<file path="src/rtl/mem_stage.sv">
// MIPS memory-access stage: issues loads/stores over a req/ack data port, steers byte
// lanes, extends load data and registers the result into the writeback pipeline registers.
module mem_stage #(
    parameter int TIMEOUT    = 16,
    parameter bit BIG_ENDIAN = 1'b0
) (
    input  logic        CLK,
    input  logic        RESET,
    input  logic [31:0] aluResult1_PR,
    input  logic [31:0] readDataB1_PR,
    input  logic [31:0] Instr1_PR,
    input  logic [4:0]  writeRegister1_PR,
    input  logic        do_writeback1_PR,
    input  logic        MemRead1_PR,
    input  logic        MemWrite1_PR,
    input  logic        MemtoReg1_PR,
    output logic [31:0] Data1_MEM,
    output logic [4:0]  writeRegister1_MEM,
    output logic        do_writeback1_MEM,
    output logic        STALL,
    output logic        dmem_req,
    output logic        dmem_we,
    output logic [31:0] dmem_addr,
    output logic [3:0]  dmem_be,
    output logic [31:0] dmem_wdata,
    input  logic        dmem_ack,
    input  logic [31:0] dmem_rdata,
    output logic [31:0] Data1_WB,
    output logic [4:0]  writeRegister1_WB,
    output logic        do_writeback1_WB,
    output logic        exc_align,
    output logic        exc_bus
);

    localparam int CW = $clog2(TIMEOUT);
    localparam logic [CW-1:0] CNT_LAST = CW'(TIMEOUT - 1);

    typedef enum logic {S_IDLE = 1'b0, S_WAIT = 1'b1} state_t;
    typedef enum logic [1:0] {SZ_BYTE = 2'd0, SZ_HALF = 2'd1, SZ_WORD = 2'd2} size_t;

    state_t      state_q, state_d;
    logic [CW-1:0] cnt_q, cnt_d;
    logic        req_q, req_d, we_q, we_d;
    logic [31:0] addr_q, addr_d, wdata_q, wdata_d;
    logic [3:0]  be_q, be_d;
    logic [31:0] data_wb_q, data_wb_d;
    logic [4:0]  wr_wb_q, wr_wb_d;
    logic        wb_wb_q, wb_wb_d;
    logic        exc_align_q, exc_align_d, exc_bus_q, exc_bus_d;

    // Access context captured at issue so the completion does not depend on upstream holding.
    size_t       size_q, size_d;
    logic        sign_q, sign_d;
    logic [1:0]  blane_q, blane_d;
    logic        hlane_q, hlane_d;
    logic        store_q, store_d, m2r_q, m2r_d, wb_l_q, wb_l_d;
    logic [31:0] alu_q, alu_d;
    logic [4:0]  wr_l_q, wr_l_d;

    logic [5:0]  opcode;
    size_t       size_dec;
    logic        sign_dec, memop, misaligned;
    logic [1:0]  byte_lane;
    logic        half_lane;
    logic [3:0]  be_dec;
    logic [31:0] wdata_dec;
    logic [7:0]  load_byte;
    logic [15:0] load_half;
    logic [31:0] load_val;
    logic        unused_instr;

    assign unused_instr       = ^Instr1_PR[25:0];
    assign Data1_MEM          = aluResult1_PR;
    assign writeRegister1_MEM = writeRegister1_PR;
    assign do_writeback1_MEM  = do_writeback1_PR & ~MemRead1_PR;

    always_comb begin
        opcode   = Instr1_PR[31:26];
        size_dec = SZ_WORD;
        sign_dec = 1'b0;
        case (opcode)
            6'h20: begin size_dec = SZ_BYTE; sign_dec = 1'b1; end
            6'h24, 6'h28: size_dec = SZ_BYTE;
            6'h21: begin size_dec = SZ_HALF; sign_dec = 1'b1; end
            6'h25, 6'h29: size_dec = SZ_HALF;
            default: size_dec = SZ_WORD;
        endcase
        memop      = MemRead1_PR | MemWrite1_PR;
        misaligned = ((size_dec == SZ_HALF) && aluResult1_PR[0]) ||
                     ((size_dec == SZ_WORD) && (aluResult1_PR[1:0] != 2'b00));
        byte_lane  = BIG_ENDIAN ? (2'd3 - aluResult1_PR[1:0]) : aluResult1_PR[1:0];
        half_lane  = aluResult1_PR[1] ^ BIG_ENDIAN;
        case (size_dec)
            SZ_BYTE: begin
                be_dec    = 4'b0001 << byte_lane;
                wdata_dec = {4{readDataB1_PR[7:0]}};
            end
            SZ_HALF: begin
                be_dec    = half_lane ? 4'b1100 : 4'b0011;
                wdata_dec = {2{readDataB1_PR[15:0]}};
            end
            default: begin
                be_dec    = 4'b1111;
                wdata_dec = readDataB1_PR;
            end
        endcase
    end

    always_comb begin
        load_byte = dmem_rdata[{blane_q, 3'b000} +: 8];
        load_half = hlane_q ? dmem_rdata[31:16] : dmem_rdata[15:0];
        case (size_q)
            SZ_BYTE: load_val = {{24{sign_q & load_byte[7]}}, load_byte};
            SZ_HALF: load_val = {{16{sign_q & load_half[15]}}, load_half};
            default: load_val = dmem_rdata;
        endcase
    end

    always_comb begin
        state_d     = state_q;
        cnt_d       = cnt_q;
        req_d       = req_q;
        we_d        = we_q;
        addr_d      = addr_q;
        be_d        = be_q;
        wdata_d     = wdata_q;
        data_wb_d   = data_wb_q;
        wr_wb_d     = wr_wb_q;
        wb_wb_d     = wb_wb_q;
        exc_align_d = 1'b0;
        exc_bus_d   = 1'b0;
        size_d      = size_q;
        sign_d      = sign_q;
        blane_d     = blane_q;
        hlane_d     = hlane_q;
        store_d     = store_q;
        m2r_d       = m2r_q;
        wb_l_d      = wb_l_q;
        alu_d       = alu_q;
        wr_l_d      = wr_l_q;
        STALL       = 1'b0;
        case (state_q)
            S_IDLE: begin
                cnt_d = '0;
                if (!memop) begin
                    data_wb_d = aluResult1_PR;
                    wr_wb_d   = writeRegister1_PR;
                    wb_wb_d   = do_writeback1_PR;
                end else if (misaligned) begin
                    data_wb_d   = aluResult1_PR;
                    wr_wb_d     = writeRegister1_PR;
                    wb_wb_d     = 1'b0;
                    exc_align_d = 1'b1;
                end else begin
                    STALL   = 1'b1;
                    state_d = S_WAIT;
                    req_d   = 1'b1;
                    we_d    = MemWrite1_PR;
                    addr_d  = {aluResult1_PR[31:2], 2'b00};
                    be_d    = be_dec;
                    wdata_d = wdata_dec;
                    wb_wb_d = 1'b0;
                    size_d  = size_dec;
                    sign_d  = sign_dec;
                    blane_d = byte_lane;
                    hlane_d = half_lane;
                    store_d = MemWrite1_PR;
                    m2r_d   = MemtoReg1_PR;
                    wb_l_d  = do_writeback1_PR;
                    alu_d   = aluResult1_PR;
                    wr_l_d  = writeRegister1_PR;
                end
            end
            default: begin
                if (dmem_ack) begin
                    state_d   = S_IDLE;
                    req_d     = 1'b0;
                    cnt_d     = '0;
                    wr_wb_d   = wr_l_q;
                    data_wb_d = (!store_q && m2r_q) ? load_val : alu_q;
                    wb_wb_d   = store_q ? 1'b0 : wb_l_q;
                end else if (cnt_q == CNT_LAST) begin
                    state_d   = S_IDLE;
                    req_d     = 1'b0;
                    cnt_d     = '0;
                    wb_wb_d   = 1'b0;
                    exc_bus_d = 1'b1;
                end else begin
                    STALL = 1'b1;
                    cnt_d = cnt_q + 1'b1;
                end
            end
        endcase
    end

    always_ff @(posedge CLK) begin
        if (RESET) begin
            state_q     <= S_IDLE;
            cnt_q       <= '0;
            req_q       <= 1'b0;
            we_q        <= 1'b0;
            addr_q      <= '0;
            be_q        <= '0;
            wdata_q     <= '0;
            data_wb_q   <= '0;
            wr_wb_q     <= '0;
            wb_wb_q     <= 1'b0;
            exc_align_q <= 1'b0;
            exc_bus_q   <= 1'b0;
            size_q      <= SZ_BYTE;
            sign_q      <= 1'b0;
            blane_q     <= '0;
            hlane_q     <= 1'b0;
            store_q     <= 1'b0;
            m2r_q       <= 1'b0;
            wb_l_q      <= 1'b0;
            alu_q       <= '0;
            wr_l_q      <= '0;
        end else begin
            state_q     <= state_d;
            cnt_q       <= cnt_d;
            req_q       <= req_d;
            we_q        <= we_d;
            addr_q      <= addr_d;
            be_q        <= be_d;
            wdata_q     <= wdata_d;
            data_wb_q   <= data_wb_d;
            wr_wb_q     <= wr_wb_d;
            wb_wb_q     <= wb_wb_d;
            exc_align_q <= exc_align_d;
            exc_bus_q   <= exc_bus_d;
            size_q      <= size_d;
            sign_q      <= sign_d;
            blane_q     <= blane_d;
            hlane_q     <= hlane_d;
            store_q     <= store_d;
            m2r_q       <= m2r_d;
            wb_l_q      <= wb_l_d;
            alu_q       <= alu_d;
            wr_l_q      <= wr_l_d;
        end
    end

    assign dmem_req          = req_q;
    assign dmem_we           = we_q;
    assign dmem_addr         = addr_q;
    assign dmem_be           = be_q;
    assign dmem_wdata        = wdata_q;
    assign Data1_WB          = data_wb_q;
    assign writeRegister1_WB = wr_wb_q;
    assign do_writeback1_WB  = wb_wb_q;
    assign exc_align         = exc_align_q;
    assign exc_bus           = exc_bus_q;

endmodule

</file>
<file path="config.mk">
export PLATFORM = ihp-sg13g2
export DESIGN_NAME = mem_stage
export DESIGN_NICKNAME = d
export VERILOG_FILES = /design/src/rtl/mem_stage.sv
export SDC_FILE = /design/constraint.sdc
export NUM_CORES = 1
export LEC_CHECK = 0
export ABC_AREA = 1
export ABC_CLOCK_PERIOD_IN_PS = 1700
export BUFFER_PORTS_ARGS = -buffer_cell sg13g2_buf_2
export CAP_MARGIN = 0
export CORE_MARGIN = 35
export CORE_UTILIZATION = 30
export CTS_CLUSTER_DIAMETER = 200
export DETAILED_ROUTE_END_ITERATION = 12
export GPL_TIMING_DRIVEN = 0
export PLACE_DENSITY_LB_ADDON = 0.1
export SETUP_SLACK_MARGIN = 0.02
export SLEW_MARGIN = 10
export SYNTH_ARGS = -nofsm -noshare
export SYNTH_HDL_FRONTEND = slang
export SYNTH_SLANG_ARGS = --single-unit
</file>
<file path="constraint.sdc">
create_clock -name CLK -period 1.7 [get_ports CLK]
set_clock_uncertainty 0.15 [all_clocks]
set_input_delay 0.255 -clock CLK [delete_from_list [all_inputs] [get_ports CLK]]
set_output_delay 0.255 -clock CLK [all_outputs]
set_load 0.02 [all_outputs]
</file>
<file path="ihp-sg13g2_excerpts/config.mk">
# Excerpt of ihp-sg13g2/config.mk
# A value set with ?= is a default, which the design's own settings replace.
export DONT_USE_CELLS += \
sg13g2_lgcp_1 \
sg13g2_sighold \
sg13g2_slgcp_1 \
sg13g2_dfrbp_2
export MIN_ROUTING_LAYER    ?= Metal2
export MAX_ROUTING_LAYER    ?= Metal5
</file>
<file path="ihp-sg13g2_excerpts/tech.lef">
# Excerpt of ihp-sg13g2/lef/sg13g2_tech.lef
LAYER Metal1
  TYPE ROUTING ;
  DIRECTION HORIZONTAL ;
  PITCH 0.42 ;
  WIDTH 0.16 ;
END Metal1
LAYER Metal2
  TYPE ROUTING ;
  DIRECTION VERTICAL ;
  PITCH 0.48 ;
  WIDTH 0.20 ;
END Metal2
LAYER Metal3
  TYPE ROUTING ;
  DIRECTION HORIZONTAL ;
  PITCH 0.42 ;
  WIDTH 0.20 ;
END Metal3
LAYER Metal4
  TYPE ROUTING ;
  DIRECTION VERTICAL ;
  PITCH 0.48 ;
  WIDTH 0.20 ;
END Metal4
LAYER Metal5
  TYPE ROUTING ;
  DIRECTION HORIZONTAL ;
  PITCH 0.42 ;
  WIDTH 0.20 ;
END Metal5
# Excerpt of ihp-sg13g2/lef/sg13g2_stdcell.lef
SITE CoreSite
  CLASS CORE ;
  SIZE 0.48 BY 3.78 ;
END CoreSite
</file>
<file path="ihp-sg13g2_excerpts/setRC.tcl">
# Excerpt of ihp-sg13g2/setRC.tcl
# kohm/um and pF/um, for estimates until the routed wires are extracted.
set_layer_rc -layer Metal2 -resistance 2.53519E-03 -capacitance 1.69121E-04
set_layer_rc -layer Metal3 -resistance 1.54329E-03 -capacitance 1.82832E-04
set_layer_rc -layer Metal4 -resistance 6.31424E-04 -capacitance 1.66454E-04
set_layer_rc -layer Metal5 -resistance 6.84051E-04 -capacitance 8.57431E-05
set_wire_rc -signal -resistance 2.07259E-03 -capacitance 1.73072E-04
set_wire_rc -clock -resistance 2.48603E-03 -capacitance 1.44812E-04
</file>
<file path="ihp-sg13g2_excerpts/cells.lib">
/* An excerpt, not the whole library; the values are those that the flow read. Cells: for some kinds
   of gate, the type with the most instances after synthesis (run 1). Some cells of the worst setup
   path after synthesis (run 1) are included. Delay tables are given for some arcs of that path, cut
   to the rows and columns near its slews and loads. Further tables are examples, with their first
   few index points only. Everything else is left out. */
/* ihp-sg13g2/lib/sg13g2_stdcell_typ_1p20V_25C.lib */
library (sg13g2_stdcell_typ_1p20V_25C) {
  delay_model : table_lookup;
  capacitive_load_unit (1,pf);
  leakage_power_unit : "1pW";
  time_unit : "1ns";
  voltage_unit : "1V";
  input_threshold_pct_fall : 50;
  input_threshold_pct_rise : 50;
  nom_temperature : 25;
  nom_voltage : 1.2;
  output_threshold_pct_fall : 50;
  output_threshold_pct_rise : 50;
  slew_lower_threshold_pct_fall : 20;
  slew_lower_threshold_pct_rise : 20;
  slew_upper_threshold_pct_fall : 80;
  slew_upper_threshold_pct_rise : 80;
  operating_conditions (sg13g2_stdcell_typ_1p20V_25C) {
    process : 1;
    temperature : 25;
    voltage : 1.2;
  }
  power_lut_template (POWER_7x7ds1) {
    variable_1 : input_transition_time;
    variable_2 : total_output_net_capacitance;
  }
  lu_table_template (TIMING_DELAY_7x7ds1) {
    variable_1 : input_net_transition;
    variable_2 : total_output_net_capacitance;
  }
  power_lut_template (passive_POWER_7x1ds1) {
    variable_1 : input_transition_time;
  }
  cell (sg13g2_a21oi_1) {
    area : 9.072;
    cell_leakage_power : 114.477;
    pin (Y) {
      direction : "output";
      function : "!((A1*A2)+B1)";
    }
    pin (A1) {
      direction : "input";
      capacitance : 0.00301392;
    }
    pin (A2) {
      direction : "input";
      capacitance : 0.00304949;
    }
    pin (B1) {
      direction : "input";
      capacitance : 0.00287829;
    }
  }
  cell (sg13g2_buf_1) {
    area : 7.2576;
    cell_leakage_power : 110.317;
    pin (X) {
      direction : "output";
      function : "A";
    }
    pin (A) {
      direction : "input";
      capacitance : 0.00226339;
    }
  }
  cell (sg13g2_buf_2) {
    area : 9.072;
    pin (X) {
      direction : "output";
      function : "A";
      timing () {
        related_pin : "A";
        timing_sense : positive_unate;
        timing_type : combinational;
        cell_fall (TIMING_DELAY_7x7ds1) {
          index_1 ("0.0186, 0.0966");
          index_2 ("0.001, 0.0468, 0.078");
          values ( \
            "0.0610477, 0.122568, 0.157706", \
            "0.0973287, 0.160149, 0.195372" \
          );
        }
      }
    }
    pin (A) {
      direction : "input";
      capacitance : 0.00261926;
    }
  }
  cell (sg13g2_dfrbpq_1) {
    area : 48.9888;
    cell_leakage_power : 510.516;
    pin (Q) {
      direction : "output";
      function : "IQ";
    }
    pin (CLK) {
      direction : "input";
      capacitance : 0.00276968;
      internal_power () {
        rise_power (passive_POWER_7x1ds1) {
          index_1 ("0.0186, 0.0966, 0.174");
          values ( \
            "0.0110468, 0.0106605, 0.0106869" \
          );
        }
      }
    }
    pin (D) {
      direction : "input";
      capacitance : 0.00141962;
    }
    pin (RESET_B) {
      direction : "input";
      capacitance : 0.00508666;
    }
    ff (IQ,IQN) {
      clear : "RESET_B'";
      clocked_on : "CLK";
      next_state : "D";
    }
  }
  cell (sg13g2_inv_1) {
    area : 5.4432;
    pin (Y) {
      direction : "output";
      function : "!(A)";
      timing () {
        related_pin : "A";
        timing_sense : negative_unate;
        timing_type : combinational;
        cell_fall (TIMING_DELAY_7x7ds1) {
          index_1 ("0.0186, 0.0966");
          index_2 ("0.001, 0.0234");
          values ( \
            "0.0198838, 0.0721482", \
            "0.0396842, 0.11785" \
          );
        }
      }
    }
    pin (A) {
      direction : "input";
      capacitance : 0.00286745;
    }
  }
  cell (sg13g2_nand2_1) {
    area : 7.2576;
    cell_leakage_power : 81.2456;
    pin (Y) {
      direction : "output";
      function : "!(A*B)";
      timing () {
        related_pin : "A";
        timing_sense : negative_unate;
        timing_type : combinational;
        cell_rise (TIMING_DELAY_7x7ds1) {
          index_1 ("0.0186, 0.0966");
          index_2 ("0.001, 0.0234, 0.039");
          values ( \
            "0.022718, 0.0868603, 0.130096", \
            "0.0437056, 0.129513, 0.174291" \
          );
        }
      }
      internal_power () {
        related_pin : "B";
        rise_power (POWER_7x7ds1) {
          index_1 ("0.0186, 0.0966");
          index_2 ("0.001, 0.0234");
          values ( \
            "0.00191815, 0.00206323", \
            "0.00176814, 0.00192937" \
          );
        }
      }
    }
    pin (A) {
      direction : "input";
      capacitance : 0.00288593;
    }
    pin (B) {
      direction : "input";
      capacitance : 0.00297812;
    }
  }
  cell (sg13g2_nor3_2) {
    area : 16.3296;
    pin (Y) {
      direction : "output";
      function : "!(A+B+C)";
      timing () {
        related_pin : "C";
        timing_sense : negative_unate;
        timing_type : combinational;
        cell_rise (TIMING_DELAY_7x7ds1) {
          index_1 ("0.0186, 0.0966");
          index_2 ("0.001, 0.0468");
          values ( \
            "0.0462979, 0.253526", \
            "0.0695274, 0.282839" \
          );
        }
      }
    }
    pin (A) {
      direction : "input";
      capacitance : 0.00575969;
    }
    pin (B) {
      direction : "input";
      capacitance : 0.0057518;
    }
    pin (C) {
      direction : "input";
      capacitance : 0.00557185;
    }
  }
}
</file>
### Word-level counts from Yosys, hierarchy flattened

Index checks and enable logic that the tools add are counted.
Widths: inputs -> output; s select.

| word-level totals | value |
|---|---|
| logic and storage cells | 95 |
| output and inout bits | 149 |
| bits in registers | 158 |

| cells by class | value |
|---|---|
| shift-type cells | 2 |
| bitwise gates (word level) | 8 |
| mux-type cells | 32 |
| $add $sub $neg | 1 |
| reduce and logical (&&, ||, !) cells | 18 |
| equality and inequality tests | 14 |

Operators by type and width:

| operator | number |
|---|---|
| $mux 32 | 5 |
| $pmux 32 s2 | 2 |
| $eq 6x6->1 const B | 6 |
| $shiftx 32x6->8 | 1 |
| $mux 5 | 4 |
| $mux 1 | 17 |
| $mux 16 | 1 |
| $reduce_or 3->1 | 4 |
| $pmux 4 s2 | 1 |
| $ne 3x2->1 const B | 2 |
| $reduce_and 3->1 | 2 |
| $add 4x1->4 const B | 1 |
| $eq 2x1->1 const B | 2 |
| $eq 4x4->1 const B | 1 |
| $logic_not 2->1 | 2 |
| $mux 4 | 1 |
| $ne 2x2->1 const B | 2 |
| $not 1->1 | 4 |
| $pmux 2 s2 | 1 |
| $reduce_bool 2->1 | 2 |
| $reduce_or 4->1 | 1 |
| $shl 1x2->4 const A | 1 |
| $and 1x1->1 | 3 |
| $logic_and 1x1->1 | 3 |
| other kinds (6) | 6 |

### Depth between registers and ports, before layout

Gate-level depths: netlist (run 1).

| depth | value |
|---|---|
| depth after elaboration | 9 |
| depth in mapped cells | 12 |
| depth with buffers taken out | 11 |

### Worst setup path before layout (run 1)

No wires, ideal clock.

| timing path | value |
|---|---|
| kind | input port to output port |
| start | input Instr1_PR[31] |
| end | output STALL |
| arrival | 969 ps |
| cell stages on the path | 9 |
| slack | 326 ps |
| data required time | 1295 ps |
| path buffers | 3 |
| cells stage by stage | inv_1 > nor3_2 > nand3_1 > nand2_1 > nand3_1 > buf_4 > buf_4 > buf_2 > nand2_1 |

| between the ends | value |
|---|---|
| cells in the longest elaborated chain, start to end | 9 |

RTL lines:

| what | RTL line | text |
|---|---|---|
| start: declaration | 11 | `input logic [31:0] Instr1_PR,` |
| $eq 6x6->1 | 81 | `case (opcode)` |
| $reduce_or 3->1 (no source line) | - |  |
| $pmux 2 s2 * | 81 |  |
| $eq 2x1->1 / $eq 2x2->1 (equally long branches) | 89, 90 |  |
| $logic_and 1x1->1, on equally long branches | 89, 90 |  |
| $logic_or 1x1->1 * | 89 | `misaligned = ((size_dec == SZ_HALF) && aluResult1_PR[0]) \|\|` |
| $mux 1 * | 149 | `end else if (misaligned) begin` |
| $mux 1 * | 145 | `if (!memop) begin` |
| $mux 1 * | 142 | `case (state_q)` |
| end: declaration | 20 | `output logic STALL,` |

Mark *: on every way between the ends. The rest lies on a longest branch, timed or not.

### Use of the excerpt's cells after synthesis (run 1)

Instances and area:

| cell type | number | area of all instances (µm²) |
|---|---|---|
| nand2_1 | 229 | 1662.0 |
| a21oi_1 | 135 | 1224.7 |
| dfrbpq_1 | 125 | 6123.6 |
| buf_1 | 97 | 704.0 |
| inv_1 | 75 | 408.2 |
| buf_2 | 25 | 226.8 |
| nor3_2 | 6 | 98.0 |
| types not in the excerpt (19) | 329 | 3013.3 |
| all cells | 1021 | 13460.6 |

### Worst setup path after synthesis (run 1), arc by arc

No wires, ideal clock.

| start of the path | value |
|---|---|
| kind | input port to output port |
| input arrival | 0.2550 ns |

Arc by arc:

| cell type | timing arc | edge in and out | input transition (ns) | fanout | output load (pF) | cell delay (ns) | arrival at the output (ns) |
|---|---|---|---|---|---|---|---|
| inv_1 | A->Y | rise->fall | 0.0000 | 1 | 0.0054 | 0.0242 | 0.2792 |
| nor3_2 | C->Y | fall->rise | 0.0196 | 3 | 0.0084 | 0.0800 | 0.3592 |
| nand3_1 | A->Y | rise->fall | 0.0882 | 1 | 0.0028 | 0.0788 | 0.4380 |
| nand2_1 | A->Y | fall->rise | 0.0605 | 3 | 0.0088 | 0.0603 | 0.4983 |
| nand3_1 | A->Y | rise->fall | 0.0528 | 1 | 0.0036 | 0.0712 | 0.5694 |
| buf_4 | A->X | fall->fall | 0.0598 | 9 | 0.0290 | 0.1018 | 0.6712 |
| buf_4 | A->X | fall->fall | 0.0379 | 10 | 0.0297 | 0.0917 | 0.7629 |
| buf_2 | A->X | fall->fall | 0.0378 | 10 | 0.0299 | 0.1090 | 0.8719 |
| nand2_1 | A->Y | fall->rise | 0.0579 | 1 | 0.0200 | 0.0970 | 0.9689 |

| end of the path | value |
|---|---|
| arrival | 0.9689 ns |
| data required time | 1.2950 ns |
| slack | 0.3261 ns |

==> results.txt, run 1 <==
The flow ran to the end, but the final reports show violations. The checks that failed: max-fanout violations. The path class of the tightest hold or removal check is primary input to flop. The source-to-sink clock delay at the later pin of the worst-skew pair is 0.37 ns. The worst setup path is captured at a flop. The growth of design area from synthesis to finish came out at 48.9%. Clock-pin slew was measured on the worst setup and hold paths at ~0.030 ns. After detailed routing, the number of remaining DRC violations is 0. The worst setup path is launched from a flop.

TritonCTS built the clock tree. Routability-driven placement finished with a final weighted congestion of 0.567. The count of pins over their slew limit came out at 0.

The design received a total of 0 well taps at floorplan. The sequential group share of total power is roughly 44%. The synthesis-stage register bit count came out at roughly 130.

The number of DRC markers after the initial detailed-route iteration came out at around 400. The combined flip-flop and latch cell area came out at approximately 6100 µm². The antenna violation net count after detailed routing came out at 0. Dividing the detail-routed wire length by the instance count gives between 30 and 40 µm. The post-place setup slack came out at -0.711 ns. The cell at the slowest stage of the critical path is sg13g2_dfrbpq_1. The total wire length after detailed routing came out at approximately 50000 µm. In this run the register-to-register setup slack is 0.07 ns. The net switching share of the total power is between 20% and 30%. The global routing usage summed across all routing layers is under 10%. After routing, the total negative slack on setup checks comes to 0 ns.

The endpoint identified for the worst register-to-register timing path is Data1_WB[12]. The worst hold path terminates at dmem_wdata[16]. The pre-antenna-repair detailed-routing pass consisted of 5 iterations.

TritonCTS created 49 clock buffers. 0 antenna diodes ended up in the layout. The via density per instance came out at between 5 and 6.

For the worst flop-to-flop path, the logic depth is 10. The synthesized area per cell came out at 13.2 µm². The number of distinct standard cells referenced by the synthesized netlist came out at 26. Counting tap cells, the placed design contains a total of between 1000 and 1500 instances. The total via count after detailed routing came out at roughly 8000. The floorplan die width came out at approximately 280 µm.

The core area came out at around 44000 µm². Traced cell by cell, the critical path runs through buf_8, buf_1, buf_2, buf_2, o21ai_1, a22oi_1, nor2b_1, nor2_1, nor2_1, nor2_1. At the end of the flow, the number of nets in the layout was 1737. The total of warnings raised by yosys is 1. In this run the number of H-tree levels came out at 5. Input and output buffers added on the ports amount to approximately 260. The via count of the first global-routing pass came out at 8568. The arrival time reported for the critical path endpoint is 1.74 ns. Of the cells placed in the final design, the portion with a size suffix greater than 1 is about 25%. The tree is rooted in a sg13g2_buf_8. The headroom to the max-slew limit is between 80% and 90%. The design draws about 9.8 mW. Max-cap violations in this run came to 0. Global routing finished with a remaining overflow of 0.

The final worst-path cycle share came out at a little over nine tenths. The worst-case clock buffer depth came out at 3. The switching power summed over all nets came out at ~2.1 mW. Cells fill 45.5% of the core in the end.

The worst path required time is around 1.8 ns. The most common cell after layout, fill and taps aside is sg13g2_buf_2. The top-level I/O count came out at between 200 and 300. The portion of the post-synthesis area used by sequential elements came out at between 40% and 50%. The initial utilization of the core area, before any placement, comes to 30.6%.

Leaving out fill and tap cells, the most frequent cells in the layout are sg13g2_buf_2, sg13g2_nand2_1, sg13g2_buf_1. The count of endpoints failing hold in the final timing report was 0. The biggest cell delay along the critical path came out at 0.22 ns. Once routing completed, OpenROAD measured the worst setup slack at between 0.06 and 0.07 ns. After the flow finishes, the layout carries non-filler instances totaling roughly 1600. In the synthesized netlist, the number of instances is 1021. The filler cell count in the final layout came out at roughly 2800. The total half-perimeter wirelength after legalization and detailed placement is 42100 µm.

In this run the static leakage power is between 1500 and 2000 nW. The part of the power in combinational logic came out at between 10% and 20%. The final critical-path required period is approximately 1.6 ns. For this run, the leading register cell type out of synthesis is sg13g2_dfrbpq_1. The most repeated library cell on the critical path is sg13g2_nor2_1. The final number of setup-violating endpoints is 0. The power density of the placed cells is roughly 490 nW/µm².

The post-route worst hold slack is 0.0392 ns. The area of the multi-input gates came out at approximately 5700 µm². The initialized floorplan defines between 50 and 60 standard-cell rows. Once layout is done, the placed cells without fillers occupy approximately 20000 µm². Along the worst path, the maximum fanout reaches 8. The area of the mapped netlist came out at ~13000 µm². The start point of the worst min-delay path is readDataB1_PR[16]. The design internal power came out at 7.69 mW.

Setup repair after global routing left no endpoint under its margin. The maximum vdd ir drop came out at around 14 mV. At the pin with the least slew margin, the transition time is around 0.27 ns.

The initial antenna violation count came to 0. In this run the vertical extent of the chip is around 280 µm. The max-fanout violation count came out at 1.

The worst register-to-register path begins at alu_q[1]. The die footprint came out at around 80000 µm². Entering global routing, the biggest net connects 17 pins. The total cell area at the placement stage came out at roughly 17000 µm².

The clock network burns approximately 41% of the power. The first-pass GRT wire length is about 70000 µm. The critical path is of the flop to flop type.

The number of clock sinks is 125. The achievable clock frequency came out at approximately 0.61 GHz. Along the worst hold path, the cell count comes to 4.
-- timing repair --
action,CTS,global route
resized for setup,39,33
pin swaps,2,7
endpoints found under the setup margin,111,65
setup buffers,16,6
hold buffers,56,0
endpoints found under the hold margin,56,0
-- power by group through the flow --
stage | logic [mW] | clock network, mW | registers (mW)
floorplan | 0.662 | 0 | 4.43
global placement | 1.30 | 0 | 4.36
detailed placement | 1.35 | 0 | 4.37
CTS | 1.49 | 4.02 | 4.34
global route | 1.63 | 4.18 | 4.35
finish | 1.48 | 3.99 | 4.34
-- logic make-up (layout without fill, tap and decap cells) --
group,after synthesis,after routing,synth area share [%]
buf+inv,215,667,12.0
flops,125,125,45.5
simple gates,456,456,27.1
compound gates,223,223,15.2
other cells,2,127,0.108
-- layer usage --
layer   global-route usage [%]  wire length, µm
Metal2                    19.4            25700
Metal3                    13.5            23100
Metal4                       0             1090
Metal5                       0               14
-- cells in the mapped netlist (12+ instances only) --
| master | number | area [µm²] |
|---|---|---|
| sg13g2_a21oi_1 | 135 | 1220 |
| sg13g2_a22oi_1 | 12 | 130 |
| sg13g2_buf_1 | 97 | 704 |
| sg13g2_buf_2 | 25 | 227 |
| sg13g2_dfrbpq_1 | 125 | 6120 |
| sg13g2_inv_1 | 75 | 408 |
| sg13g2_nand2_1 | 229 | 1660 |
| sg13g2_nand2b_1 | 39 | 354 |
| sg13g2_nand3_1 | 42 | 381 |
| sg13g2_nand4_1 | 16 | 174 |
| sg13g2_nor2_1 | 85 | 617 |
| sg13g2_nor2b_1 | 22 | 200 |
| sg13g2_o21ai_1 | 75 | 680 |
-- flip-flops by register name, indices dropped and copies added, names as in the netlist, 2 cells and up --
| name | count |
|---|---|
| dmem_be | 4 |
| dmem_wdata | 32 |
| wr_l_q | 5 |
| alu_q | 31 |
| size_q | 2 |
| cnt_q | 4 |
| writeRegister1_WB | 5 |
| Data1_WB | 32 |
-- how the worst max path moves through the flow --
stage                       start           end  slack (ns)  depth (start not counted)
floorplan           Instr1_PR[31]         STALL        0.33                          9
global placement    Instr1_PR[30]         STALL       -0.11                         10
detailed placement        state_q         STALL       -0.71                         13
CTS                       state_q         STALL       -0.12                         12
global route        Instr1_PR[31]  Data1_WB[26]        0.01                         17
finish                   alu_q[1]  Data1_WB[12]        0.07                         10
-- worst max-delay path: cells and delay by family (launching register included) --
family,cells,cell delay [ns]
AOI/OAI and AO/OA,2,0.22
buffers and inverters,4,0.56
and+or+nand+nor,4,0.35
DFF,1,0.22
-- area by class of cell --
class | count | share of cell area, %
flip-flops and latches | 125 | 30.6
multi-input cells | 679 | 28.6
tie cells | 127 | 4.60
inverters | 78 | 2.24
clock inverters | 3 | 0.0815
plain buffers | 134 | 6.02
clock buffers | 49 | 7.51
repair buffers | 403 | 20.4
(Power assumes the default switching activity.)
==> run 2: changes to the inputs <==
Settings changed: RECOVER_POWER set to 100.
==> results.txt, run 2 (synthesized netlist as in run 1, its figures left out) <==
The via density per instance is 5.13 (-0.33%). The post-place setup slack came to -0.711 ns (unchanged). The final critical-path required period came to 1.63 ns (-0.00359 ns).

The well-tap cell count came out at 0 (unchanged). The final reports fail on max-fanout violations. The post-route core utilization is 44.8% (-0.73 points). The setup TNS was 0 ns (unchanged). The number of rows in the core area came out at 55 (unchanged). The growth of design area from synthesis to finish came out at 46.5%. The max-fanout violation count is 1 (unchanged). The top-level I/O count came out at 289 (unchanged). The worst path required time came out at 1.81 ns (about the same). The type of the tightest min-delay check is primary input to flop. The via count of the first global-routing pass came out at 8568 (unchanged). The design internal power is 7.63 mW (-0.73%). The count of endpoints failing hold in the final timing report came out at 0 (unchanged). The total via count after detailed routing is 8193 (-0.33%). The root buffer selected by CTS is sg13g2_buf_8. The register-to-register setup slack is 0.07 ns (about the same). The height of the die is 282 µm (unchanged). The source-to-sink clock delay at the later pin of the worst-skew pair is 0.37 ns (about the same).

The pin count of the biggest net entering global routing came out at 17 (unchanged). The global routing usage summed across all routing layers is 8.08% (unchanged). The type of destination of the critical path is a flop. The clock transition at the register clock pins on the worst setup and hold paths after CTS was 0.03 ns (about the same). The transition time at the pin with the least slew margin is 0.275 ns (+0.00610 ns). The antenna violation net count after detailed routing came out at 0 (unchanged). The max-capacitance violation count is 0 (unchanged). Setup repair after global routing left no endpoint under its margin.

The final net count is 1737 (unchanged). The last weighted congestion value of the routability-driven placer came out at 0.567 (unchanged). The number of clock sinks is 125 (unchanged). The count of pins over their slew limit is 0 (unchanged). The routed wirelength normalized by instance count came to 31.2 µm (-0.19%). The power density of the placed cells is 494 nW/µm² (+0.94%).

The overall power after layout was 9.74 mW (-0.68%). The net switching share of the total power was 21.6% (+0.041 points). The most common cell after layout, fill and taps aside is sg13g2_buf_1. The headroom to the max-slew limit came out at 89.0% (-0.24 points).

The sequential group share of total power is 44.5% (+0.3 points). The remaining design rule violation count came out at 0 (unchanged). The die footprint came out at 79400 µm² (unchanged). The worst setup path is launched from a flop. The final cell count without fillers is 1598 (unchanged). The worst-case clock buffer depth is 3 (unchanged). The initial antenna violation count came out at 0 (unchanged). In the layout the commonest cells are sg13g2_buf_1, sg13g2_nand2_1, sg13g2_buf_2. The final instance area is 19700 µm² (-1.6%). The ratio of cells with drive above 1 in the final layout is 14.5% (-10 points).

The total cell area at the placement stage came out at 17200 µm² (unchanged). The first-pass GRT wire length is 69800 µm (unchanged). The depth of the worst register-to-register path came out at 10 (unchanged).

The post-route worst setup slack is 0.0729 ns (+0.00359 ns). The static leakage is 1600 nW (about the same). The detailed-routing iteration count for the pre-antenna-repair pass is 4 (-1). The number of inserted diodes was 0 (unchanged). The maximum vdd ir drop is 19.8 mV (+42%).

The total CTS buffers came out at 49 (unchanged). The floorplan die width is 282 µm (unchanged). The biggest fanout along the worst timing path came out at 8 (unchanged). The switching power summed over all nets came to 2.10 mW (-0.49%).

The final number of setup-violating endpoints is 0 (unchanged). The clock network fraction of total power came out at 40.9% (+0.2 points). The part of the power in combinational logic is 14.5% (-0.6 points). The count of buffers inserted at the top-level ports is 259 (unchanged). The number of DRC markers after the initial detailed-route iteration is 343 (-14%).

The arrival time reported for the critical path endpoint is 1.73 ns (about the same). The post-route worst hold slack came out at 0.0316 ns (-0.00759 ns). The overflow left after global routing came to 0 (unchanged). The class of the most critical setup path is flop to flop. The total half-perimeter wirelength after legalization and detailed placement came out at 42100 µm (unchanged). The worst hold path stage count came to 4 (unchanged).

The total wire length after detailed routing came out at 49800 µm (-0.19%). The number of placed instances with taps included came out at 1474 (unchanged). The core area is 44000 µm² (unchanged).

The run finished, with violations left. The initial standard-cell utilization of the core came to 30.6% (unchanged). The H-tree depth was 5 (unchanged).

The final worst-path cycle share is 95.7% (-0.21 points). The achievable clock frequency is 0.615 GHz (+0.22%). TritonCTS built the clock tree.

The filler cell count in the final layout is 2918 (+2.7%).
-- run 2: final cells by class --
cell class,count,area (µm²),area share [%]
inverter,78,448,2.27
sequential,125,6130,31.1
buffer,134,1170,5.92
timing repair buffer,403,3820,19.4
tie,127,922,4.67
clock buffer,49,1500,7.63
multi-input combinational,679,5720,29.0
clock inverter,3,16.3,0.0828
-- run 2: power by group through the flow --
stage	clock network, mW	registers [mW]	logic [mW]
2_1_floorplan	0	4.43	0.662
3_3_place_gp	0	4.36	1.30
3_5_place_dp	0	4.37	1.35
4_1_cts	4.02	4.34	1.49
5_1_grt	4.18	4.35	1.57
6_report	3.99	4.34	1.42
-- run 2: timing repair --
action | in CTS | in global routing
hold buffers | 56 | 0
hold endpoints to repair | 56 | 0
setup buffers | 16 | 6
resized for setup | 39 | 33
setup endpoints to repair | 111 | 65
pin swaps | 2 | 7
-- run 2: layer usage --
layer | share of wire, % | global-route usage [%] | up-vias | routed length, µm
Metal5 | 0.044 | 0 | - | 22
Metal4 | 2.0 | 0 | 2 | 1020
Metal3 | 46 | 13.5 | 136 | 23000
Metal2 | 52 | 19.4 | 3699 | 25700
Metal1 | - | - | 4356 | -
-- run 2: worst max-delay path: stages (launching register included) --
cell             delay [ns]
sg13g2_dfrbpq_1        0.23
sg13g2_buf_8           0.10
sg13g2_buf_1           0.17
sg13g2_buf_2           0.15
sg13g2_buf_2           0.14
sg13g2_o21ai_1         0.11
sg13g2_a22oi_1         0.11
sg13g2_nor2b_1         0.17
sg13g2_nor2_1          0.07
sg13g2_nor2_1          0.08
sg13g2_nor2_1          0.04
-- run 2: worst paths after layout --
check / from / endpoint
setup / recovery: alu_q[1] / Data1_WB[12]
hold / removal: readDataB1_PR[16] / dmem_wdata[16]
setup reg to reg: alu_q[1] / Data1_WB[12]
hold reg to reg: cnt_q[0] / cnt_q[0]
==> run 3: changes to the inputs <==
Settings changed: ABC_AREA 1 to not set.
==> results.txt, run 3 <==
The final instance area came out at 19600 µm² (-0.51%). The core area is 42500 µm² (-3.4%). The total of warnings raised by yosys came out at 1 (unchanged). The remaining design rule violation count came out at 0 (unchanged). The max-fanout violation count came out at 1 (unchanged). The count of buffers inserted at the top-level ports came out at 257 (-0.77%).

The design internal power is 7.54 mW (-1.3%). The growth of design area from synthesis to finish came out at 50.0%. The global routing usage summed across all routing layers is 8.55% (+0.47 points). The depth of the worst register-to-register path came out at 13 (+3). The count of pins over their slew limit is 0 (unchanged). The ratio of cells with drive above 1 in the final layout came to 15.4% (+0.87 points). The top-level I/O count came out at 289 (unchanged). The endpoint identified for the worst register-to-register timing path is Data1_WB[0]. The startpoint type of the worst setup path is a flop. Leaving out fill and tap cells, the most frequent cells in the layout are sg13g2_buf_1, sg13g2_a21oi_1, sg13g2_buf_2. The top-area cell type share of the netlist area came out at 46.8% (+1.3 points). The headroom to the max-slew limit is 88.3% (-0.71 points). The commonest cells after synthesis are sg13g2_a21oi_1, sg13g2_nand2_1, sg13g2_dfrbpq_1. The static leakage was 1530 nW (-4.7%). The final critical-path required period is 1.69 ns (+0.0605 ns). The final reports fail on max-fanout violations. The source of the critical timing path is state_q.

The initial standard-cell utilization of the core came out at 30.8% (+0.16 points). The total CTS buffers was 49 (unchanged). The switching power summed over all nets is 1.98 mW (-5.8%). The total wire length after detailed routing came out at 52000 µm (+4.4%). The synthesized area per cell is 14.6 µm² (+11%). The transition time at the pin with the least slew margin is 0.293 ns (+0.0179 ns). The detailed-routing iteration count for the pre-antenna-repair pass came out at 5 (+1). The initial antenna violation count is 0 (unchanged).

The total via count after detailed routing is 8147 (-0.56%). The worst setup path is of the flop to output port kind. The number of distinct standard cells referenced by the synthesized netlist is 32 (+23%). The total half-perimeter wirelength after legalization and detailed placement came to 42200 µm (+0.25%). The part of the power in combinational logic is 13.3% (-1.2 points). The biggest fanout along the worst timing path came out at 4 (-4). The tree is rooted in a sg13g2_buf_8. The antenna violation net count after detailed routing came to 0 (unchanged).

The source-to-sink clock delay at the later pin of the worst-skew pair is 0.37 ns (about the same). The net switching share of the total power came out at 20.8% (-0.79 points). The run finished, with violations left. The height of the die was 279 µm (-1.1%). The clock network fraction of total power is 41.7% (+0.8 points). The worst path required time came out at 1.29 ns (-0.52 ns).

The number of DRC markers after the initial detailed-route iteration is 456 (+33%). The library cell used most frequently in the layout, excluding fill and tap cells, is sg13g2_buf_1. The last weighted congestion value of the routability-driven placer came to 0.560 (-1.3%).

Summed over all instances, the cell type with the most area after synthesis is sg13g2_dfrbpq_1. The H-tree depth is 5 (unchanged). The worst setup path is captured at an output port. The via density per instance is 5.48 (+6.8%).

After synthesis, the cell types taking the most area are sg13g2_dfrbpq_1, sg13g2_a21oi_1, sg13g2_nand2_1. The maximum vdd ir drop is 14.9 mV (-25%). The floorplan die width came out at 279 µm (-1.1%). sg13g2_a21oi_1 is the most common cell in the netlist. The post-route Metal2 wirelength came out at 25700 µm (about the same). The well-tap cell count is 0 (unchanged). The portion of the post-synthesis area used by sequential elements is 46.8% (+1.3 points). The area of the mapped netlist is 13100 µm² (-2.9%). The tightest min-delay check is of the primary input to flop type.

The power density of the placed cells was 485 nW/µm² (-1.8%). The arrival time reported for the critical path endpoint is 1.28 ns (-0.45 ns). The via count of the first global-routing pass is 8409 (-1.9%). The final worst-path cycle share was 99.3% (+3.6 points).

The final cell count without fillers is 1488 (-6.9%). The clock transition at the register clock pins on the worst setup and hold paths after CTS was 0.03 ns (about the same). The most instantiated flip-flop cell in the synthesis netlist is sg13g2_dfrbpq_1. The final net count is 1627 (-6.3%).

The first-pass GRT wire length is 70600 µm (+1.1%). The worst-case clock buffer depth is 3 (unchanged). The length of routed Metal3 wiring is 24000 µm (+4.4%). The overflow left after global routing came to 0 (unchanged).

The final number of setup-violating endpoints came out at 0 (unchanged). The register-to-register setup slack is 0.06 ns (about the same). The synthesized instance count came out at 894 (-12%). The max-capacitance violation count came out at 0 (unchanged). The achievable clock frequency came out at 0.593 GHz (-3.6%).

The pin count of the biggest net entering global routing was 17 (unchanged). The number of inserted diodes is 0 (unchanged). The number of clock sinks came out at 125 (unchanged). The startpoint identified for the worst register-to-register timing path is state_q. Following the worst setup path forward leads to its endpoint at STALL. The die footprint was 77700 µm² (-2.2%). Setup repair after global routing could not meet its margin everywhere. The number of rows in the core area is 54 (-1.8%). The sequential group share of total power came out at 45.0% (+0.5 points). The Metal4 wirelength from detailed routing came out at 2210 µm (+120%).

The total cell area at the placement stage came out at 16800 µm² (-2.5%). TritonCTS built the clock tree. The count of endpoints failing hold in the final timing report came out at 0 (unchanged). The synthesis-stage register bit count is 125 (unchanged). The routed wirelength normalized by instance count is 34.9 µm (+12%). The number of placed instances with taps included is 1342 (-9.0%).
[run 3: cell count changes in the layout (fill, tap and decap cells not counted), moves of 16 or more]
| cell | delta |
|---|---|
| sg13g2_inv_1 | -61 |
| sg13g2_a21o_1 | +33 |
| sg13g2_dlygate4sd3_1 | +16 |
| sg13g2_a21oi_1 | +22 |
| sg13g2_mux2_1 | +17 |
| sg13g2_nand2_1 | -91 |
| sg13g2_nor2_1 | -52 |
[run 3: cells by family (layout without fill, tap and decap cells)]
kind of cell,Yosys count,count (layout),synth area share [%]
simple gates,298,298,18.7
compound gates,290,290,21.6
buf+inv,159,628,10.1
flops,125,125,46.8
mux,17,17,2.36
xor+xnor,3,3,0.333
other cells,2,127,0.111
[run 3: cell type report]
type | instances | area, µm²
fillers | 2750 | 22900
flip-flops and latches | 125 | 6120
multi-input cells | 608 | 5630
repair buffers | 417 | 4040
clock buffers | 49 | 1500
plain buffers | 146 | 1300
tie cells | 127 | 922
inverters | 13 | 83.5
clock inverters | 3 | 16.3
[run 3: metrics by stage]
step / hold WS (ns) / worst slack [ns] / total power, mW / util (%) / setup TNS [ns]
final: 0.0251 / 0.0124 / 9.52 / 46.1 / 0
after global routing: 0.0255 / -0.0818 / 9.84 / 46.1 / -0.0952
after CTS: 0.00554 / -0.0897 / 9.62 / 46.7 / -0.0897
after detailed placement: 0.137 / -0.689 / 5.48 / 39.5 / -37.81
after global placement: 0.132 / -0.000294 / 5.42 / 38.4 / -0.000294
after floorplan: 0.128 / 0.306 / 4.91 / - / 0
[run 3: layer usage]
metal   vias up  track usage, %  part of all wire [%]
Metal3      228            14.3                    46
Metal5        -               0                 0.069
Metal2     3745            20.2                    49
Metal1     4168               -                     -
Metal4        6           0.226                   4.2
[run 3: worst max-delay path, stage by stage, from the launching register on]
cell             delay, ns
sg13g2_dfrbpq_1       0.18
sg13g2_buf_8          0.08
sg13g2_inv_8          0.03
sg13g2_o21ai_1        0.07
sg13g2_a221oi_1       0.13
sg13g2_buf_4          0.16
sg13g2_buf_8          0.08
sg13g2_a21o_1         0.09
sg13g2_buf_8          0.09
[run 3: power by group through the flow]
| stage | Clock, mW | Combinational (mW) | Sequential, mW |
|---|---|---|---|
| 6_report | 3.97 | 1.27 | 4.29 |
| 5_1_grt | 4.15 | 1.39 | 4.30 |
| 4_1_cts | 4.00 | 1.32 | 4.29 |
| 3_5_place_dp | 0 | 1.16 | 4.32 |
| 3_3_place_gp | 0 | 1.11 | 4.31 |
| 2_1_floorplan | 0 | 0.528 | 4.38 |
[run 3: worst min path at each step]
stage,endpoint,slack (ns),cells past startpoint,from
after floorplan,wb_l_q,0.13,2,wb_l_q
after global placement,dmem_be[2],0.13,2,dmem_be[2]
after detailed placement,dmem_wdata[9],0.14,2,dmem_wdata[9]
after CTS,dmem_wdata[17],0.006,4,readDataB1_PR[17]
after global routing,dmem_wdata[17],0.03,4,readDataB1_PR[17]
final,alu_q[1],0.03,3,aluResult1_PR[1]
[run 3: repair_timing]
item,4_1_cts,5_1_grt
endpoints found under the hold margin,80,0
endpoints found under the setup margin,103,81
setup buffers,22,4
gates resized for setup,44,16
pin swaps,2,2
hold buffers,72,0
